--- config.mk ---
export PLATFORM = asap7
export DESIGN_NAME = seg7_serial_display
export DESIGN_NICKNAME = d
export VERILOG_FILES = /design/src/rtl/seg7_serial_display.sv
export SDC_FILE = /design/constraint.sdc
export NUM_CORES = 1
export LEC_CHECK = 0
export BUFFER_PORTS_ARGS = -buffer_cell BUFx3_ASAP7_75t_R
export CELL_PAD_IN_SITES_DETAIL_PLACEMENT = 1
export CELL_PAD_IN_SITES_GLOBAL_PLACEMENT = 1
export CORE_MARGIN = 1
export CORE_UTILIZATION = 49
export CORNER = TC
export CTS_BUF_LIST = BUFx2_ASAP7_75t_R
export CTS_CLUSTER_DIAMETER = 50
export DETAILED_ROUTE_END_ITERATION = 10
export GPL_TIMING_DRIVEN = 0
export PLACE_DENSITY_LB_ADDON = 0.1
export SLEW_MARGIN = 5
export SYNTH_ARGS = -nofsm -noshare
export SYNTH_HDL_FRONTEND = slang
export SYNTH_SLANG_ARGS = --single-unit
--- constraint.sdc ---
# times in ps, capacitances in fF
create_clock -name eclk -period 440 [get_ports eclk]
set_input_delay 110 -clock eclk [delete_from_list [all_inputs] [get_ports eclk]]
set_output_delay 110 -clock eclk [all_outputs]
set_load 2 [all_outputs]
--- src/rtl/seg7_serial_display.sv ---
// seg7_serial_display
//   Drives a chain of 74HC595-style shift registers that sit behind an
//   N-digit 7-segment display. Each frame decodes the hex nibbles, decimal
//   points and blank mask into segment bytes, snapshots them into a shadow
//   register, shifts them out MSB first (digit DIGITS-1 first) on ser/sclk
//   and then holds rclk high for CLKDIV cycles to latch the outputs.
//
// Parameters
//   DIGITS     number of digits, frame is 8*DIGITS bits
//   CLKDIV     eclk cycles per serial bit and per rclk pulse (even, >= 2)
//   CONTINUOUS 1 = back-to-back frames, load ignored; 0 = frame per load
//   SEG_INVERT 1 = ser carries inverted segment bits (common anode)
//
// Ports
//   eclk        in   clock, rising edge
//   reset       in   asynchronous, active-low reset
//   hex         in   4*DIGITS digit nibbles, nibble 0 = rightmost digit
//   dp          in   DIGITS decimal points, 1 = lit
//   blank       in   DIGITS blank mask, 1 = digit fully dark
//   load        in   frame start request
//   busy        out  high while shifting or latching
//   frame_done  out  one-cycle pulse at the end of every frame
//   rclk        out  storage register latch clock
//   sclk        out  shift clock
//   ser         out  serial data
//
// Optional feature
//   Define SEG7_LZ_BLANK_EN to blank leading zero digits at shadow capture
//   (digit 0 is always shown; dp of a blanked digit is suppressed too).

module seg7_serial_display #(
  parameter int DIGITS     = 6,
  parameter int CLKDIV     = 32,
  parameter int CONTINUOUS = 0,
  parameter int SEG_INVERT = 1
) (
  input  logic                  eclk,
  input  logic                  reset,
  input  logic [4*DIGITS-1:0]   hex,
  input  logic [DIGITS-1:0]     dp,
  input  logic [DIGITS-1:0]     blank,
  input  logic                  load,
  output logic                  busy,
  output logic                  frame_done,
  output logic                  rclk,
  output logic                  sclk,
  output logic                  ser
);

  localparam int FW = 8 * DIGITS;
  localparam int BW = $clog2(FW);
  localparam int DW = $clog2(CLKDIV);
  localparam logic [DW-1:0] DIV_LAST = DW'(CLKDIV - 1);
  localparam logic [DW-1:0] DIV_HALF = DW'(CLKDIV / 2);
  localparam logic [BW-1:0] BIT_LAST = BW'(FW - 1);
  localparam logic          INV      = (SEG_INVERT != 0);

  typedef enum logic [1:0] {
    IDLE  = 2'd0,
    SHIFT = 2'd1,
    LATCH = 2'd2
  } state_t;

  state_t         state_q, state_d;
  logic [FW-1:0]  shadow_q, shadow_d;
  logic [BW-1:0]  bit_q, bit_d;
  logic [DW-1:0]  div_q, div_d;
  logic           busy_q, busy_d;
  logic           done_q, done_d;
  logic           rclk_q, rclk_d;
  logic           sclk_q, sclk_d;
  logic           ser_q, ser_d;
  logic           pending_q, pending_d;
  logic           start;
  logic [FW-1:0]  frame_word;
  logic [3:0]     nib;
  logic [7:0]     seg_byte;
`ifdef SEG7_LZ_BLANK_EN
  logic           leading;
`endif

  // Segment font, bit0..6 = a..g.
  function automatic logic [6:0] font(input logic [3:0] n);
    case (n)
      4'h0: font = 7'h3F;
      4'h1: font = 7'h06;
      4'h2: font = 7'h5B;
      4'h3: font = 7'h4F;
      4'h4: font = 7'h66;
      4'h5: font = 7'h6D;
      4'h6: font = 7'h7D;
      4'h7: font = 7'h07;
      4'h8: font = 7'h7F;
      4'h9: font = 7'h6F;
      4'hA: font = 7'h77;
      4'hB: font = 7'h7C;
      4'hC: font = 7'h39;
      4'hD: font = 7'h5E;
      4'hE: font = 7'h79;
      default: font = 7'h71;
    endcase
  endfunction

  // Builds the frame that would be captured if a frame started this cycle.
  // Walks from the leftmost digit down so leading-zero blanking can track
  // whether a nonzero digit has been seen yet.
  always_comb begin
    frame_word = '0;
    nib        = 4'h0;
    seg_byte   = 8'h00;
`ifdef SEG7_LZ_BLANK_EN
    leading    = 1'b1;
`endif
    for (int d = DIGITS - 1; d >= 0; d--) begin
      nib      = hex[4*d +: 4];
      seg_byte = {dp[d], font(nib)};
`ifdef SEG7_LZ_BLANK_EN
      if (d != 0 && leading && nib == 4'h0) begin
        seg_byte = 8'h00;
      end else begin
        leading = 1'b0;
      end
`endif
      if (blank[d]) begin
        seg_byte = 8'h00;
      end
      frame_word[8*d +: 8] = seg_byte;
    end
  end

  // Next-state and output logic. The shadow register shifts left once per
  // bit so its MSB is always the bit on ser; sclk rises when the divider
  // reaches its midpoint so the shift register samples a settled ser.
  // A frame start (from IDLE or straight out of LATCH) overrides whatever
  // the state branch chose, which is what makes back-to-back frames gapless.
  always_comb begin
    state_d   = state_q;
    shadow_d  = shadow_q;
    bit_d     = bit_q;
    div_d     = div_q;
    busy_d    = busy_q;
    done_d    = 1'b0;
    rclk_d    = rclk_q;
    sclk_d    = sclk_q;
    ser_d     = ser_q;
    pending_d = pending_q;
    start     = 1'b0;

    case (state_q)
      IDLE: begin
        if (CONTINUOUS != 0 || load) begin
          start = 1'b1;
        end
      end
      SHIFT: begin
        if (CONTINUOUS == 0 && load) begin
          pending_d = 1'b1;
        end
        if (div_q == DIV_LAST) begin
          div_d  = '0;
          sclk_d = 1'b0;
          if (bit_q == BIT_LAST) begin
            state_d = LATCH;
            rclk_d  = 1'b1;
          end else begin
            bit_d    = bit_q + 1'b1;
            shadow_d = {shadow_q[FW-2:0], 1'b0};
            ser_d    = shadow_d[FW-1] ^ INV;
          end
        end else begin
          div_d  = div_q + 1'b1;
          sclk_d = (div_d >= DIV_HALF);
        end
      end
      LATCH: begin
        if (CONTINUOUS == 0 && load) begin
          pending_d = 1'b1;
        end
        if (div_q == DIV_LAST) begin
          rclk_d = 1'b0;
          done_d = 1'b1;
          if (pending_d || CONTINUOUS != 0) begin
            start = 1'b1;
          end else begin
            state_d = IDLE;
            busy_d  = 1'b0;
            div_d   = '0;
          end
        end else begin
          div_d = div_q + 1'b1;
        end
      end
      default: begin
        state_d = IDLE;
      end
    endcase

    if (start) begin
      state_d   = SHIFT;
      shadow_d  = frame_word;
      ser_d     = frame_word[FW-1] ^ INV;
      sclk_d    = 1'b0;
      rclk_d    = 1'b0;
      bit_d     = '0;
      div_d     = '0;
      busy_d    = 1'b1;
      pending_d = 1'b0;
    end
  end

  // State register. Reset abandons any partial frame without pulsing rclk,
  // so the external latch keeps showing the previous frame.
  always_ff @(posedge eclk or negedge reset) begin
    if (!reset) begin
      state_q   <= IDLE;
      shadow_q  <= '0;
      bit_q     <= '0;
      div_q     <= '0;
      busy_q    <= 1'b0;
      done_q    <= 1'b0;
      rclk_q    <= 1'b0;
      sclk_q    <= 1'b0;
      ser_q     <= 1'b0;
      pending_q <= 1'b0;
    end else begin
      state_q   <= state_d;
      shadow_q  <= shadow_d;
      bit_q     <= bit_d;
      div_q     <= div_d;
      busy_q    <= busy_d;
      done_q    <= done_d;
      rclk_q    <= rclk_d;
      sclk_q    <= sclk_d;
      ser_q     <= ser_d;
      pending_q <= pending_d;
    end
  end

  assign busy       = busy_q;
  assign frame_done = done_q;
  assign rclk       = rclk_q;
  assign sclk       = sclk_q;
  assign ser        = ser_q;

endmodule

--- asap7_excerpts/config.mk ---
# Excerpt of asap7/config.mk
# A value set with ?= is a default, which the design's own settings replace.
export DONT_USE_CELLS          = *x1p*_ASAP7* *xp*_ASAP7*
export DONT_USE_CELLS          += SDF* ICG*
export IO_PLACER_H             ?= M4
export IO_PLACER_V             ?= M5
export MIN_ROUTING_LAYER       ?= M2
export MIN_CLK_ROUTING_LAYER   ?= M4
export MAX_ROUTING_LAYER       ?= M7
--- asap7_excerpts/tech.lef ---
# Excerpt of asap7/lef/asap7_tech_1x_201209.lef
LAYER M1
  TYPE ROUTING ;
  DIRECTION VERTICAL ;
  PITCH 0.036 ;
  WIDTH 0.018 ;
END M1
LAYER M2
  TYPE ROUTING ;
  DIRECTION HORIZONTAL ;
  WIDTH 0.018 ;
  PITCH 0.045 0.036 ;
END M2
LAYER M3
  TYPE ROUTING ;
  DIRECTION VERTICAL ;
  PITCH 0.036 ;
  WIDTH 0.018 ;
END M3
LAYER M4
  TYPE ROUTING ;
  DIRECTION HORIZONTAL ;
  PITCH 0.048 ;
  WIDTH 0.024 ;
END M4
LAYER M5
  TYPE ROUTING ;
  DIRECTION VERTICAL ;
  PITCH 0.048 ;
  WIDTH 0.024 ;
END M5
LAYER M6
  TYPE ROUTING ;
  DIRECTION HORIZONTAL ;
  PITCH 0.064 ;
  WIDTH 0.032 ;
END M6
LAYER M7
  TYPE ROUTING ;
  DIRECTION VERTICAL ;
  PITCH 0.064 ;
  WIDTH 0.032 ;
  TYPE ROUTING ;
  DIRECTION VERTICAL ;
END M7
# Excerpt of asap7/lef/asap7sc7p5t_28_R_1x_220121a.lef
SITE asap7sc7p5t
  CLASS CORE ;
  SIZE 0.054 BY 0.270 ;
END asap7sc7p5t
--- asap7_excerpts/setRC.tcl ---
# Excerpt of asap7/setRC.tcl
# Resistance in kohm and capacitance in fF, per um of wire. Final timing uses extracted values instead.
set_layer_rc -layer M2 -resistance 4.62311E-02 -capacitance 1.84542E-01
set_layer_rc -layer M3 -resistance 3.63251E-02 -capacitance 1.53955E-01
set_layer_rc -layer M4 -resistance 2.03083E-02 -capacitance 1.89434E-01
set_layer_rc -layer M5 -resistance 1.93005E-02 -capacitance 1.71593E-01
set_layer_rc -layer M6 -resistance 1.18619E-02 -capacitance 1.76146E-01
set_layer_rc -layer M7 -resistance 1.25311E-02 -capacitance 1.47030E-01
set_wire_rc -signal -resistance 3.23151E-02 -capacitance 1.73323E-01
set_wire_rc -clock -resistance 5.13971E-02 -capacitance 1.44549E-01
--- asap7_excerpts/cells.lib ---
/* Excerpt of the cell library that the flow read, with its values unchanged. Cells: for some kinds
   of gate, the type with the most total area after synthesis of run 1. It also covers part of the
   worst setup path after layout of run 1. Delay tables are given for some arcs of that path. The
   other tables are samples, cut to their first index points. Units and nominal conditions, the same
   in each file, are given once. Other cells, attributes and tables are omitted. */
/* asap7/lib/NLDM/asap7sc7p5t_AO_RVT_TT_nldm_211120.lib.gz */
library (asap7sc7p5t_AO_RVT_TT_nldm_211120) {
  delay_model : table_lookup;
  capacitive_load_unit (1,ff);
  leakage_power_unit : "1pW";
  time_unit : "1ps";
  voltage_unit : "1V";
  nom_temperature : 25;
  nom_voltage : 0.7;
  operating_conditions (PVT_0P7V_25C) {
    process : 1;
    temperature : 25;
    voltage : 0.7;
  }
  cell (AO221x1_ASAP7_75t_R) {
    area : 0.1458;
    leakage_power () {
      value : 116.07;
    }
    pin (Y) {
      direction : output;
      function : "(A1 * A2) + (B1 * B2) + (C)";
      max_capacitance : 46.08;
    }
    pin (A1) {
      direction : input;
      capacitance : 0.47191;
    }
    pin (A2) {
      direction : input;
      capacitance : 0.437606;
    }
    pin (B1) {
      direction : input;
      capacitance : 0.517836;
    }
    pin (B2) {
      direction : input;
      capacitance : 0.484954;
    }
    pin (C) {
      direction : input;
      capacitance : 0.481658;
    }
  }
}
/* asap7/lib/NLDM/asap7sc7p5t_OA_RVT_TT_nldm_211120.lib.gz */
library (asap7sc7p5t_OA_RVT_TT_nldm_211120) {
  lu_table_template (delay_template_7x7_x1) {
    variable_1 : input_net_transition;
    variable_2 : total_output_net_capacitance;
  }
  power_lut_template (power_template_7x7_x1) {
    variable_1 : input_transition_time;
    variable_2 : total_output_net_capacitance;
  }
  cell (OA211x2_ASAP7_75t_R) {
    area : 0.11664;
    pin (Y) {
      direction : output;
      function : "(A1 * B * C) + (A2 * B * C)";
      max_capacitance : 92.16;
      timing () {
        related_pin : "A2";
        timing_sense : positive_unate;
        timing_type : combinational;
        cell_rise (delay_template_7x7_x1) {
          index_1 ("5, 10, 20, 40, 80, 160, 320");
          index_2 ("1.44, 2.88, 5.76, 11.52, 23.04, 46.08, 92.16");
          values ( \
            "25.6202, 29.7488, 36.6536, 48.8495, 71.9812, 117.597, 208.579", \
            "26.9436, 31.0814, 37.9788, 50.1807, 73.312, 118.939, 209.918", \
            "29.9906, 34.1595, 41.0495, 53.2659, 76.3967, 122.02, 213", \
            "35.6082, 39.7212, 46.6285, 58.8418, 81.9002, 127.527, 218.516", \
            "43.3734, 47.622, 54.6366, 67.0652, 90.2958, 135.911, 226.918", \
            "53.8112, 58.2052, 65.3006, 77.6609, 101.165, 146.851, 237.911", \
            "66.3498, 71.3217, 78.7288, 91.3359, 114.407, 160.049, 251.19" \
          );
        }
      }
    }
    pin (A1) {
      direction : input;
      capacitance : 0.488092;
    }
    pin (A2) {
      direction : input;
      capacitance : 0.516908;
    }
    pin (B) {
      direction : input;
      capacitance : 0.393812;
    }
    pin (C) {
      direction : input;
      capacitance : 0.404454;
    }
  }
  cell (OA21x2_ASAP7_75t_R) {
    area : 0.10206;
    leakage_power () {
      value : 177.822;
    }
    pin (Y) {
      direction : output;
      function : "(A1 * B) + (A2 * B)";
      max_capacitance : 92.16;
      internal_power () {
        related_pin : "B";
        when : "(!A1 * A2)";
        rise_power (power_template_7x7_x1) {
          index_1 ("5, 10");
          index_2 ("1.44, 2.88");
          values ( \
            "0.171632, 0.179926", \
            "0.167973, 0.176017" \
          );
        }
      }
    }
    pin (A1) {
      direction : input;
      capacitance : 0.554684;
    }
    pin (A2) {
      direction : input;
      capacitance : 0.584891;
    }
    pin (B) {
      direction : input;
      capacitance : 0.572654;
    }
  }
}
/* asap7/lib/NLDM/asap7sc7p5t_SEQ_RVT_TT_nldm_220123.lib */
library (asap7sc7p5t_SEQ_RVT_TT_nldm_220123) {
  power_lut_template (passive_power_template_7x1) {
    variable_1 : input_transition_time;
  }
  cell (DFFASRHQNx1_ASAP7_75t_R) {
    area : 0.37908;
    leakage_power () {
      value : 288.555;
    }
    pin (QN) {
      direction : output;
      function : "IQN";
      max_capacitance : 46.08;
    }
    pin (CLK) {
      direction : input;
      capacitance : 0.462899;
      internal_power () {
        when : "(!D * !RESETN * !SETN * !QN)";
        rise_power (passive_power_template_7x1) {
          index_1 ("5, 10");
          values ( \
            "0.267014, 0.264108" \
          );
        }
      }
    }
    pin (D) {
      direction : input;
      capacitance : 0.561679;
    }
    pin (RESETN) {
      direction : input;
      capacitance : 0.73979;
    }
    pin (SETN) {
      direction : input;
      capacitance : 1.07945;
    }
    ff (IQN,IQNN) {
      clear : "!SETN";
      clocked_on : "CLK";
      next_state : "!D";
      preset : "!RESETN";
    }
  }
}
/* asap7/lib/NLDM/asap7sc7p5t_SIMPLE_RVT_TT_nldm_211120.lib.gz */
library (asap7sc7p5t_SIMPLE_RVT_TT_nldm_211120) {
  lu_table_template (delay_template_7x7_x1) {
    variable_1 : input_net_transition;
    variable_2 : total_output_net_capacitance;
  }
  cell (OR5x1_ASAP7_75t_R) {
    area : 0.11664;
    pin (Y) {
      direction : output;
      function : "(A) + (B) + (C) + (D) + (E)";
      max_capacitance : 46.08;
      timing () {
        related_pin : "A";
        timing_sense : positive_unate;
        timing_type : combinational;
        cell_fall (delay_template_7x7_x1) {
          index_1 ("5, 10, 20, 40, 80, 160, 320");
          index_2 ("0.72, 1.44, 2.88, 5.76, 11.52, 23.04, 46.08");
          values ( \
            "36.8071, 41.353, 48.6272, 60.4878, 81.0012, 119.188, 194.038", \
            "37.5952, 42.1319, 49.4016, 61.2732, 81.7868, 119.969, 194.811", \
            "39.6662, 44.2094, 51.4692, 63.3391, 83.8925, 122.037, 196.901", \
            "45.0645, 49.4377, 56.6735, 68.7139, 89.2753, 127.391, 202.287", \
            "54.0777, 58.7202, 66.1094, 78.1715, 98.5103, 136.784, 211.576", \
            "67.3983, 72.0429, 79.4528, 91.5553, 112.456, 150.986, 225.877", \
            "86.2569, 91.3005, 98.9752, 111.239, 132.192, 170.899, 246.521" \
          );
        }
      }
    }
    pin (A) {
      direction : input;
      capacitance : 0.516661;
    }
    pin (B) {
      direction : input;
      capacitance : 0.469667;
    }
    pin (C) {
      direction : input;
      capacitance : 0.468006;
    }
    pin (D) {
      direction : input;
      capacitance : 0.468636;
    }
    pin (E) {
      direction : input;
      capacitance : 0.505944;
    }
  }
}
======== Yosys cells after proc, flatten, opt, wreduce, memory -nomap -nowiden ========
Memories as Yosys holds them, arrays and structs flattened.
Cells that the tools add are included.
Widths: inputs -> output; s select.
word-level totals
  ROM bits ................................ 672
  output and inout bits ................... 5
  bits of input ports ..................... 39
  register bits ........................... 66
  memories kept ........................... 6
  logic and storage cells ................. 94
memories
  memory           words  bits a word  rd ports  clocked after memory_dff  wr ports  RTL line  source
  (no name shown)  16     7            1         0                         0         84        case (n)
  (no name shown)  16     7            1         0                         0         84
  (no name shown)  16     7            1         0                         0         84
  (no name shown)  16     7            1         0                         0         84
  (no name shown)  16     7            1         0                         0         84
  (no name shown)  16     7            1         0                         0         84
cells by class
  bitwise gates (word level) .............. 2
  order comparisons ....................... 1
  $add $sub $neg .......................... 2
  muxes and demuxes ....................... 51
  reductions and logical operators ........ 10
  eq/ne operators ......................... 12
operators by type and width
  cell                 count
  $mux 47              4
  $mux 8               6
  $mux 6               4
  $mux 1               23
  $mux 5               4
  $ne 3x3->1 const B   4
  $mux 2               5
  $pmux 5 s2           1
  $add 6x1->6 const B  1
  $eq 6x6->1 const B   1
  $ne 2x2->1 const B   3
  $pmux 1 s2           3
  $pmux 2 s3           1
  $reduce_and 3->1     2
  $reduce_bool 2->1    3
  $add 5x1->5 const B  1
  $eq 5x5->1 const B   1
  $ge 5x5->1 const B   1
  $reduce_and 5->1     1
  $ne 4x4->1 const B   1
  $reduce_and 4->1     1
  $reduce_bool 3->1    1
  $eq 2x1->1 const B   1
  $eq 2x2->1 const B   1
  other kinds (3)      4

======== Longest topological paths before layout ========
Gate-level depths: netlist of run 1.
  depth in word-level cells ............... 7
  gate-level depth with buffers ........... 8
  depth with buffers taken out ............ 5

======== Least setup slack after synthesis of run 1 ========
No wires, ideal clock.
  path type ............................... register to register
  start point ............................. register div_q[4]
  end point ............................... register shadow_q[26]
  arrival time ............................ 292.0 ps
  buffers on the path ..................... 1
  required time ........................... 411.4 ps
  setup slack ............................. 119.4 ps
  cell stages (with the launch flop) ...... 7
  clock period less this slack ............ 320.6 ps
  setup time .............................. 28.6 ps
  cell sequence ........................... DFFASRHQNx1 -> OR5x1 -> AND2x2 -> OR3x1 -> BUFx2 -> OR4x1 -> OAI21x1
on the way
  longest elaborated chain between the ends .. 5
  elaborated cells between the ends (all ways) .. 8
  classes of those cells .................. eq/ne (2); mux (3); reduce/logical (3)
RTL lines
  item                                                              RTL line  source
  start, declared                                                   67        logic [DW-1:0] div_q, div_d;
  start signal, assigned                                            229       div_q <= div_d;
  $eq 5x5->1 *                                                      159, 179
  $mux 1                                                            179       if (div_q == DIV_LAST) begin
  $pmux 1 s2                                                        149       case (state_q)
  $ne 2x2->1 (no line) / $reduce_bool 2->1 (equally long branches)  -
  $reduce_and 3->1 (no line)                                        -
  end signal, assigned                                              227       shadow_q <= shadow_d;
  end, declared                                                     65        logic [FW-1:0] shadow_q, shadow_d;
Every way passes the cells marked *; elsewhere a longest branch is shown, timed or not.
A chain may end at the register's enable or synchronous reset.

======== Worst setup path after layout of run 1 ========
  start point ............................. register div_q[4]
  end point ............................... register shadow_q[41]
Same word-level chain as after synthesis.

======== Cells and area after synthesis of run 1, for the excerpt's cell types ========
instances and area
  library cell                   count  area of all instances (um2)
  DFFASRHQNx1                    66     25.019
  OA21x2                         43     4.389
  AO221x1                        30     4.374
  OA211x2                        32     3.732
  OR5x1                          1      0.117
  types not in the excerpt (27)  370    31.318
  total                          542    68.949

======== Worst setup path after layout of run 1, arc by arc ========
Extracted parasitics: loads include the wires, and delays are computed at the effective capacitance, not at the whole load.
launch
  path type ............................... register to register
  clock arrival at the launching flip-flop .. 63.1 ps
arc by arc
  library cell  arc      edge in and out  input wire delay (ps)  input slew (ps)  fanout  output load (fF)  cell delay (ps)
  DFFASRHQNx1   CLK->QN  rise->fall       0.0                    31.5             6       5.47              87.2
  OR5x1         A->Y     fall->fall       0.8                    56.8             4       3.05              61.3
  OR3x2         C->Y     fall->fall       0.2                    33.9             5       4.01              47.3
  NOR2x1        B->Y     fall->rise       0.8                    24.7             9       6.79              37.6
  BUFx2         A->Y     rise->rise       0.9                    67.9             10      10.29             50.8
  OA211x2       A2->Y    rise->rise       1.5                    52.1             1       0.77              36.0
  AO21x1        B->Y     rise->rise       0.1                    12.0             1       0.77              16.3
at the end point
  arrival time ............................ 404.0 ps
  required time ........................... 485.6 ps
  setup slack ............................. 81.6 ps

==> metrics.md, run 1 <==
| Metric | Value |
|---|---|
| Post-CTS Setup Bufs | 0 |
| Leak | 56.08 nW |
| Nets | 685 |
| Final antenna-violating net count | 0 |
| Max-slew headroom | 0.2102 |
| Synth cell types | 32 |
| HPWL after DPL | 1141 µm |
| Worst path max stage delay | 87 ps |
| Initial Util | 0.5022 |
| Arrival time at the worst endpoint | 404 ps |
| 1st-iter DRT viols | 128 |
| Final wirelength | 1575 µm |
| # DRC | 0 |
| Tmin final | 358.4 ps |
| Synth Cell Area | 68.95 µm² |
| Actual slew at the worst max-slew pin | 252.7 ps |
| Post-DR wirelength/cell | 2.140 µm |
| Max Slew Vio Count | 0 |
| M3 wire len | 817 µm |
| Critical path class | flip-flop to flip-flop |
| Max cap viols | 0 |
| Worst-path fanout max | 10 |
| P per Cell Area | 4042 nW/µm² |
| Worst path top cell family by delay | simple AND/OR/NAND/NOR gates |
| # setup viols final | 0 |
| All-layer global routing usage | 0.1016 |
| Min Hold Slack | 55.51 ps |
| GR Overflow Total | 0 |
| Area grow syn2layout | 12.81% |
| Global-route wire length before repair | 2549 µm |
| Setup WS pre-CTS | 87.32 ps |
| Share of layout cells above drive strength 1 | 0.3138 |
| CTS tree | done |
| Maximum VDD drop | 1.298 mV |
| Synth Register Bits | 66 |
| GPL Wtd Cong | 0.5449 |
| Num rows | 43 |
| Setup TNS | 0 ps |
| CP startpoint kind | flip-flop |
| Crit-path slowest cell | DFFASRHQNx1 |
| Ant diodes | 0 |
| Worst-path clk slew | 32 ps |
| Hold Fails Final Rpt | 0 |
| RSZ-0062 raised after global routing | no |
| CP endpoint kind | flip-flop |
| Root buf cell | BUFx2 |
| Die span in x | 13.86 µm |
| Port buffer count | 28 |
| Finished Cell Area | 77.78 µm² |
| Share of the synthesized area in the top cell type | 0.3629 |
| Largest area contributor in the netlist | DFFASRHQNx1 |
| Skew final | 6.061 ps |
| DP Area | 76.75 µm² |
| Largest cells by area after synthesis | DFFASRHQNx1 (36%), OA21x2 (6.4%), AO221x1 (6.3%) |
| Total power | 0.3144 mW |
| Die Area | 192.2 µm² |
| Die Y | 13.86 µm |
| M2 wire length | 604 µm |
| Critical path cell sequence | OR5x1, OR3x2, NOR2x1, BUFx2, OA211x2, AO21x1 |
| Synth Instances | 542 |
| TritonRoute pass-1 iters | 4 |
| Clock latency at the later pin of the worst-skew pair | 64 ps |
| Crit share post-route | 0.8146 |
| Ys Warns | 1 |
| Avg Cell Area, Syn | 0.1272 µm² |
| Clock sinks | 66 |
| CP bufs+invs | 1 |
| Sequential fraction of the synthesis area | 0.3629 |
| Most common cell after layout, fill and taps aside | INVx1 |
| # hold bufs at CTS | 0 |
| Max Clk Rate | 2790 MHz |
| IO Pins | 44 |
| CTS Buffer Depth | 2 |
| Pin count of the biggest net entering global routing | 67 |
| Vias/cell | 7.363 |
| Vias in the first global route | 5244 |
| Class of the worst hold path | flip-flop to flip-flop |
| Commonest non-fill, non-tap cells in the layout | INVx1 (87), DFFASRHQNx1 (66), TIEHIx1 (66) |
| Post-CTS sizing | 0 |
| WL M4 | 117 µm |
| Routed vias | 5419 |
| Status | finished clean |
| H-Tree Depth | 3 |
| Inserted Clock Buffers | 9 |
| Core area | 137.3 µm² |
| Final worst setup slack | 81.56 ps |
| Worst EP required | 486 ps |
[state kept, by name (all words and copies together) (netlist names)]
signal and count:
shadow_q 47, bit_q 6, div_q 5, state_q 2, busy 1, frame_done 1, pending_q 1, rclk 1
sclk 1, ser 1
[Yosys cell counts]
library cell and number:
BUFx2 39, BUFx3 1, OR2x2 8, AOI21x1 6, AND2x2 13, OR5x1 1, NAND2x1 19, AO221x1 30
OR4x1 18, OA21x2 43, DFFASRHQNx1 66, TIEHIx1 1, OA211x2 32, AND4x1 12, OR3x2 1, NOR3x1 2
XNOR2x2 9, AND2x4 1, AOI211x1 4, OAI22x1 1, AO32x1 2, BUFx6f 3, INVx1 87, OR3x1 33
NOR2x1 14, AND3x1 31, XOR2x2 5, AOI22x1 1, MAJx2 6, AO21x1 37, OAI21x1 15, AOI221x1 1
[final cells by class]
class | count | area, µm²
buffer | 43 | 3.368
clock buffer | 10 | 0.7290
clock inverter | 5 | 0.3062
fill | 1054 | 59.52
inverter | 87 | 3.805
multi-input combinational | 345 | 36.71
sequential | 66 | 25.02
tap | 86 | 2.508
tie | 66 | 2.887
timing repair buffer | 28 | 2.449
[cells by family (layout without fill, tap and decap cells)]
group / Yosys count / after routing / synth area share
AND/OR/NAND/NOR: 153 / 153 / 0.2041
adder cells (fa/ha/maj): 6 / 6 / 0.01142
XOR/XNOR: 14 / 14 / 0.03257
buffers and inverters: 130 / 173 / 0.1040
other: 1 / 66 / 0.0006344
flip-flops: 66 / 66 / 0.3629
AO/OA/AOI/OAI: 172 / 172 / 0.2844
[report_power, final]
group | internal [mW] | leakage (nW) | switching (mW)
combinational | 0.0393 | 44.0 | 0.0439
sequential | 0.138 | 11.2 | 0.00435
clock | 0.0259 | 0.964 | 0.0625
total | 0.204 | 56.1 | 0.111
[metrics by stage]
stage / util / instances
after global placement: 0.5590 / 721
after global routing: 0.5665 / 736
after CTS: 0.5665 / 736
final: 0.5665 / 736
after detailed placement: 0.5590 / 721
after floorplan: - / 607
[layer usage]
| metal | vias up | part of all wire | global-route usage |
|---|---|---|---|
| M1 | 2051 | - | - |
| M2 | 3049 | 0.38 | 0.2300 |
| M3 | 277 | 0.52 | 0.2196 |
| M4 | 42 | 0.074 | 0.01600 |
| M5 | 0 | 0.023 | 0.02761 |
| M6 | 0 | 0 | 0 |
| M7 | - | 0 | 0 |
[final timing paths]
kind / from / cells after the start / slack (ps) / endpoint
setup / recovery: div_q[4] / 6 / 82 / shadow_q[41]
hold / removal: busy / 1 / 56 / busy
setup reg to reg: div_q[4] / 6 / 82 / shadow_q[41]
hold reg to reg: busy / 1 / 56 / busy
max in group asynchronous: reset / 1 / 304 / div_q[2]
min in group asynchronous: reset / 1 / 61 / shadow_q[18]
No activity file was read; power rests on OpenSTA's default activity.
==> inputs of run 2 (changes only) <==
- CORE_UTILIZATION: 49 -> 45
- clock period: 440 -> 302 ps (I/O delays scaled with it)
==> metrics.md, run 2 (synthesized netlist as in run 1, its figures left out) <==
| Metric | Value |
|---|---|
| Die Y | 14.38 µm (+3.7%) |
| Top Metal Used | M5 |
| Actual slew at the worst max-slew pin | 241.4 ps (-11.27 ps) |
| Critical path class | flip-flop to flip-flop |
| Max-slew headroom | 0.2455 (+0.03523) |
| GPL Wtd Cong | 0.5554 (+1.9%) |
| HPWL after DPL | 1136 µm (-0.44%) |
| Worst-path fanout max | 9 (-1) |
| Core area | 149.6 µm² (+9.0%) |
| CTS Buffer Depth | 2 (unchanged) |
| Class of the worst hold path | input pin to async pin |
| Crit share post-route | 1.050 (+0.2358) |
| Leak | 64.04 nW (+14%) |
| Worst EP required | 348 ps (-137 ps) |
| Ant diodes | 0 (unchanged) |
| Final antenna-violating net count | 0 (unchanged) |
| Tmin final | 317.2 ps (-41.20 ps) |
| Root buf cell | BUFx2 |
| Final worst setup slack | -15.24 ps (-96.80 ps) |
| Global-route wire length before repair | 2541 µm (-0.31%) |
| Max cap viols | 0 (unchanged) |
| TritonRoute pass-1 iters | 4 (unchanged) |
| Final wirelength | 1610 µm (+2.2%) |
| 1st-iter DRT viols | 170 (+33%) |
| Maximum VDD drop | 1.365 mV (+5.2%) |
| Clock latency at the later pin of the worst-skew pair | 65 ps (about the same) |
| Inserted Clock Buffers | 9 (unchanged) |
| Area grow syn2layout | 17.34% |
| Min Hold Slack | 27.85 ps (-27.66 ps) |
| Finished Layout Cells | 762 (+3.5%) |
| Max Clk Rate | 3152 MHz (+13%) |
| M2 wire length | 614 µm (+1.7%) |
| Clock sinks | 66 (unchanged) |
| WL M4 | 101 µm (-14%) |
| Max FFs per register | 47 (unchanged) |
| Hold Fails Final Rpt | 0 (unchanged) |
| Port buffer count | 28 (unchanged) |
| Vias in the first global route | 5255 (+0.21%) |
| CTS tree | done |
| P per Cell Area | 5671 nW/µm² (+40%) |
| RSZ-0062 raised after global routing | yes |
| Arrival time at the worst endpoint | 364 ps (-40 ps) |
| # hold bufs at CTS | 0 (unchanged) |
| Vias/cell | 7.210 (-2.1%) |
| CP endpoint kind | flip-flop |
| H-Tree Depth | 3 (unchanged) |
| Most common cell after layout, fill and taps aside | INVx1 |
| Top Registers | shadow_q: 47 flops, bit_q: 6 flops, div_q: 5 flops |
| Skew final | 6.505 ps (+0.4444 ps) |
| Total power | 0.4588 mW (+46%) |
| Initial Util | 0.4609 (-0.04126) |
| Routed vias | 5494 (+1.4%) |
| Worst-path clk slew | 34 ps (+2 ps) |
| Pin count of the biggest net entering global routing | 67 (unchanged) |
| M3 wire len | 850 µm (+4.0%) |
| Layout Utilization | 0.5408 (-0.02569) |
| Share of layout cells above drive strength 1 | 0.3423 (+0.02842) |
| Max Slew Vio Count | 0 (unchanged) |
| All-layer global routing usage | 0.09409 (-0.007479) |
| Nets | 707 (+3.2%) |
| CP startpoint kind | flip-flop |
| Status | finished with violations |
| GR Overflow Total | 0 (unchanged) |
| Placed insts | 725 (+0.55%) |
| Post-DR wirelength/cell | 2.113 µm (-1.3%) |
| Biggest register | shadow_q |
| IO Pins | 44 (unchanged) |
| Die span in x | 14.38 µm (+3.7%) |
| # setup viols final | 49 (+49) |
| Commonest non-fill, non-tap cells in the layout | INVx1 (87), DFFASRHQNx1 (66), TIEHIx1 (66) |
| Violated checks | negative setup slack |
| Num rows | 45 (+4.7%) |
| Die Area | 206.7 µm² (+7.6%) |
| Setup TNS | -425.2 ps (-425.2 ps) |
| # DRC | 0 (unchanged) |
[run 2: cell types whose count changed in the layout (fill, tap and decap cells not counted)]
| cell | delta |
|---|---|
| OR2x6 | +1 |
| NOR2x1 | -1 |
| NOR3x1 | -1 |
| OR4x1 | -1 |
| BUFx3 | +20 |
| NOR2x2 | +1 |
| BUFx6f | +11 |
| OR3x2 | +1 |
| BUFx2 | -9 |
| OR4x2 | +1 |
| OR3x1 | -1 |
| OR2x2 | -1 |
| NOR3x2 | +1 |
[run 2: cell type report]
type                    count  area, µm²
inverters                  87      3.805
tie cells                  66      2.887
repair buffers             51      4.811
well taps                  90      2.624
multi-input cells         345      37.02
plain buffers              42      3.703
flip-flops and latches     66      25.02
clock buffers              10     0.7290
clock inverters             5     0.3062
fillers                  1122      68.69
[run 2: layer usage]
layer / vias to the layer above / track usage
M4: 38 / 0.01364
M3: 240 / 0.2015
M1: 2094 / -
M7: - / 0
M2: 3122 / 0.2111
M5: 0 / 0.03000
M6: 0 / 0
[run 2: worst paths after layout]
check	from	endpoint	slack, ps	cells after the start
setup / recovery	div_q[3]	shadow_q[41]	-15	7
hold / removal	reset	shadow_q[42]	28	1
setup reg to reg	div_q[3]	shadow_q[41]	-15	7
hold reg to reg	busy	busy	56	1
max in group asynchronous	reset	bit_q[5]	203	1
min in group eclk	blank[0]	shadow_q[6]	31	3
[run 2: report_power, final]
| group | internal, mW | total [mW] | switching [mW] |
|---|---|---|---|
| Combinational | 0.0573 | 0.121 | 0.0634 |
| Sequential | 0.202 | 0.208 | 0.00618 |
| Clock | 0.0377 | 0.130 | 0.0925 |
[run 2: stage by stage]
step	area (µm²)	worst slack (ps)
2_1_floorplan	72.03	-16.83
3_3_place_gp	77.10	-51.69
3_5_place_dp	77.10	-50.89
4_1_cts	79.90	-15.78
5_1_grt	80.90	-21.48
6_report	80.90	-15.24
[run 2: critical path, cell delays in order (launching register included)]
cell and delay, ps:
DFFASRHQNx1 75, OR5x1 55, OR3x2 50, BUFx6f 25
NOR2x2 19, BUFx6f 28, OA211x2 27, AO21x1 16
[run 2: what timing repair did]
item / in CTS / in global routing
pin swaps: 9 / 5
setup buffers: 13 / 8
cloned: 2 / 0
resized for setup: 19 / 5
endpoints found under the setup margin: 63 / 56
==> inputs of run 3 (changes only) <==
--- a/config.mk
+++ b/config.mk
@@ -10,3 +10,2 @@
 export CELL_PAD_IN_SITES_GLOBAL_PLACEMENT = 1
-export CORE_MARGIN = 1
 export CORE_UTILIZATION = 45
@@ -18,2 +17,3 @@
 export PLACE_DENSITY_LB_ADDON = 0.1
+export RECOVER_POWER = 25
 export SLEW_MARGIN = 5
==> constraint.sdc (replaced) <==
# times in ps, capacitances in fF
create_clock -name eclk -period 302 [get_ports eclk]
set_input_delay 0 -clock eclk [delete_from_list [all_inputs] [get_ports eclk]]
set_output_delay 0 -clock eclk [all_outputs]
set_load 2 [all_outputs]
==> metrics.md, run 3 (synthesized netlist as in run 1, its figures left out) <==
| Metric | Value |
|---|---|
| Die Area | 206.7 µm² (unchanged) |
| Crit share post-route | 1.043 (-0.007607) |
| Die span in x | 14.38 µm (unchanged) |
| CP startpoint kind | flip-flop |
| Routed vias | 5787 (+5.3%) |
| Violated checks | negative setup slack |
| 1st-iter DRT viols | 204 (+20%) |
| Root buf cell | BUFx2 |
| Status | finished with violations |
| RR Startpoint | div_q[2] |
| RR Endpoint | shadow_q[41] |
| # setup viols final | 48 (-2.0%) |
| Area grow syn2layout | 24.36% |
| Max-slew headroom | 0.08050 (-0.1650) |
| CTS tree | done |
| GR Overflow Total | 0 (unchanged) |
| Port buffer count | 28 (unchanged) |
| Core area | 149.6 µm² (unchanged) |
| WHS Endpoint | shadow_q[6] |
| Final wirelength | 1680 µm (+4.3%) |
| Layout Utilization | 0.5732 (+0.03236) |
| Arrival time at the worst endpoint | 362 ps (-2 ps) |
| Clock sinks | 66 (unchanged) |
| Max Slew Vio Count | 0 (unchanged) |
| Hold Fails Final Rpt | 0 (unchanged) |
| Inserted Clock Buffers | 9 (unchanged) |
| H-Tree Depth | 3 (unchanged) |
| GPL Wtd Cong | 0.5554 (unchanged) |
| Max cap viols | 0 (unchanged) |
| Share of layout cells above drive strength 1 | 0.4019 (+0.05963) |
| Comb power frac | 0.288 (+0.025) |
| Clock latency at the later pin of the worst-skew pair | 65 ps (about the same) |
| Finished Cell Area | 85.75 µm² (+6.0%) |
| TritonRoute pass-1 iters | 4 (unchanged) |
| Nets | 774 (+9.5%) |
| All-layer global routing usage | 0.09745 (+0.003367) |
| Top Registers | shadow_q: 47 flops, bit_q: 6 flops, div_q: 5 flops |
| FF-to-FF setup slack | -13 ps (+2 ps) |
| Actual slew at the worst max-slew pin | 294.2 ps (+52.79 ps) |
| Vias in the first global route | 5569 (+6.0%) |
| Worst EP required | 349 ps (about the same) |
| DP Area | 77.10 µm² (unchanged) |
| Max FFs per register | 47 (unchanged) |
| Max Clk Rate | 3175 MHz (+0.73%) |
| Seq pwr share | 0.441 (-0.012) |
| Leak | 68.39 nW (+6.8%) |
| Most common cell after layout, fill and taps aside | BUFx2 |
| Min-Delay Startpoint | blank[0] |
| Vias/cell | 6.981 (-3.2%) |
| RSZ-0062 raised after global routing | yes |
| # DRC | 0 (unchanged) |
| Ant diodes | 0 (unchanged) |
| Total power | 0.4722 mW (+2.9%) |
| HPWL after DPL | 1136 µm (unchanged) |
| Biggest register | shadow_q |
| CTS Buffer Depth | 2 (unchanged) |
| Global-route wire length before repair | 2648 µm (+4.2%) |
| Pin count of the biggest net entering global routing | 67 (unchanged) |
| Initial Util | 0.4609 (unchanged) |
| IO Pins | 44 (unchanged) |
| CP endpoint kind | flip-flop |
| Tmin final | 314.9 ps (-2.297 ps) |
| Post-DR wirelength/cell | 2.027 µm (-4.1%) |
| P_int | 0.3078 mW (+3.8%) |
| Final worst setup slack | -12.94 ps (+2.297 ps) |
| Skew final | 6.854 ps (+0.3493 ps) |
| Placed insts | 725 (unchanged) |
| Min Hold Slack | 4.520 ps (-23.33 ps) |
| P per Cell Area | 5507 nW/µm² (-2.9%) |
| Cell depth of the worst hold path | 6 |
| Final antenna-violating net count | 0 (unchanged) |
| Class of the worst hold path | input pin to flip-flop |
| Path depth of the worst reg2reg path | 7 (unchanged) |
| Commonest non-fill, non-tap cells in the layout | BUFx2 (110), INVx1 (87), DFFASRHQNx1 (66), TIEHIx1 (66), BUFx3 (48) |
| Switching power | 0.1643 mW (+1.4%) |
| Die Y | 14.38 µm (unchanged) |
| Worst-path fanout max | 9 (unchanged) |
| Fillers | 1186 (+5.7%) |
| Switching share of power | 0.3480 (-0.005330) |
| Worst-path clk slew | 32 ps (-2 ps) |
| Maximum VDD drop | 1.350 mV (-1.0%) |
| Num rows | 45 (unchanged) |
| Finished Layout Cells | 829 (+8.8%) |
| Critical path class | flip-flop to flip-flop |
| Clk pwr share | 0.272 (-0.012) |
==> run 3: metrics by stage <==
step / setup TNS, ps / setup slack, ps
finish: -368.1 / -12.94
global route: -708.1 / -20.28
CTS: -596.9 / -15.78
detailed placement: -2004 / -50.89
global placement: -1997 / -51.69
floorplan: -472.0 / -16.83
==> run 3: worst max-delay path by stage <==
stage / from / end / slack, ps / cells after the start
final: div_q[2] / shadow_q[41] / -13 / 7
after global routing: div_q[3] / shadow_q[36] / -20 / 7
after CTS: div_q[2] / shadow_q[5] / -16 / 6
after detailed placement: div_q[4] / shadow_q[46] / -51 / 6
after global placement: div_q[4] / shadow_q[46] / -52 / 6
after floorplan: div_q[4] / shadow_q[26] / -17 / 6
==> run 3: layer usage <==
layer	vias to the layer above	wire length, µm	GRT usage
M7	-	0	0
M6	0	0	0
M5	0	46	0.03079
M4	39	113	0.01307
M3	298	899	0.2117
M2	3222	621	0.2162
M1	2228	-	-
==> run 3: area by class of cell <==
type / count / area [µm²] / share of cell area
multi-input cells: 345 / 37.02 / 0.4317
inverters: 87 / 3.805 / 0.04438
plain buffers: 42 / 3.820 / 0.04455
clock buffers: 10 / 0.7290 / 0.008502
clock inverters: 5 / 0.3062 / 0.003571
repair buffers: 118 / 9.535 / 0.1112
well taps: 90 / 2.624 / 0.03061
tie cells: 66 / 2.887 / 0.03367
flip-flops and latches: 66 / 25.02 / 0.2918
==> run 3: worst max-delay path, stage by stage, from the launching register on <==
cell         delay, ps
DFFASRHQNx1         72
OR5x1               57
OR3x2               50
BUFx6f              25
NOR2x2              19
BUFx6f              28
OA211x2             27
AO21x1              16
==> run 3: repair_timing <==
action	in CTS	in global routing
cloned	2	1
hold endpoints to repair	110	9
setup endpoints to repair	63	56
pin swaps	9	5
setup buffers	13	6
hold buffers	63	5
==> run 3: power groups by stage <==
stage	Sequential, mW	Combinational, mW	Clock [mW]
after detailed placement	0.214	0.120	0
after global routing	0.209	0.143	0.138
final	0.208	0.136	0.128
after floorplan	0.213	0.0969	0
after global placement	0.214	0.118	0
after CTS	0.208	0.134	0.130
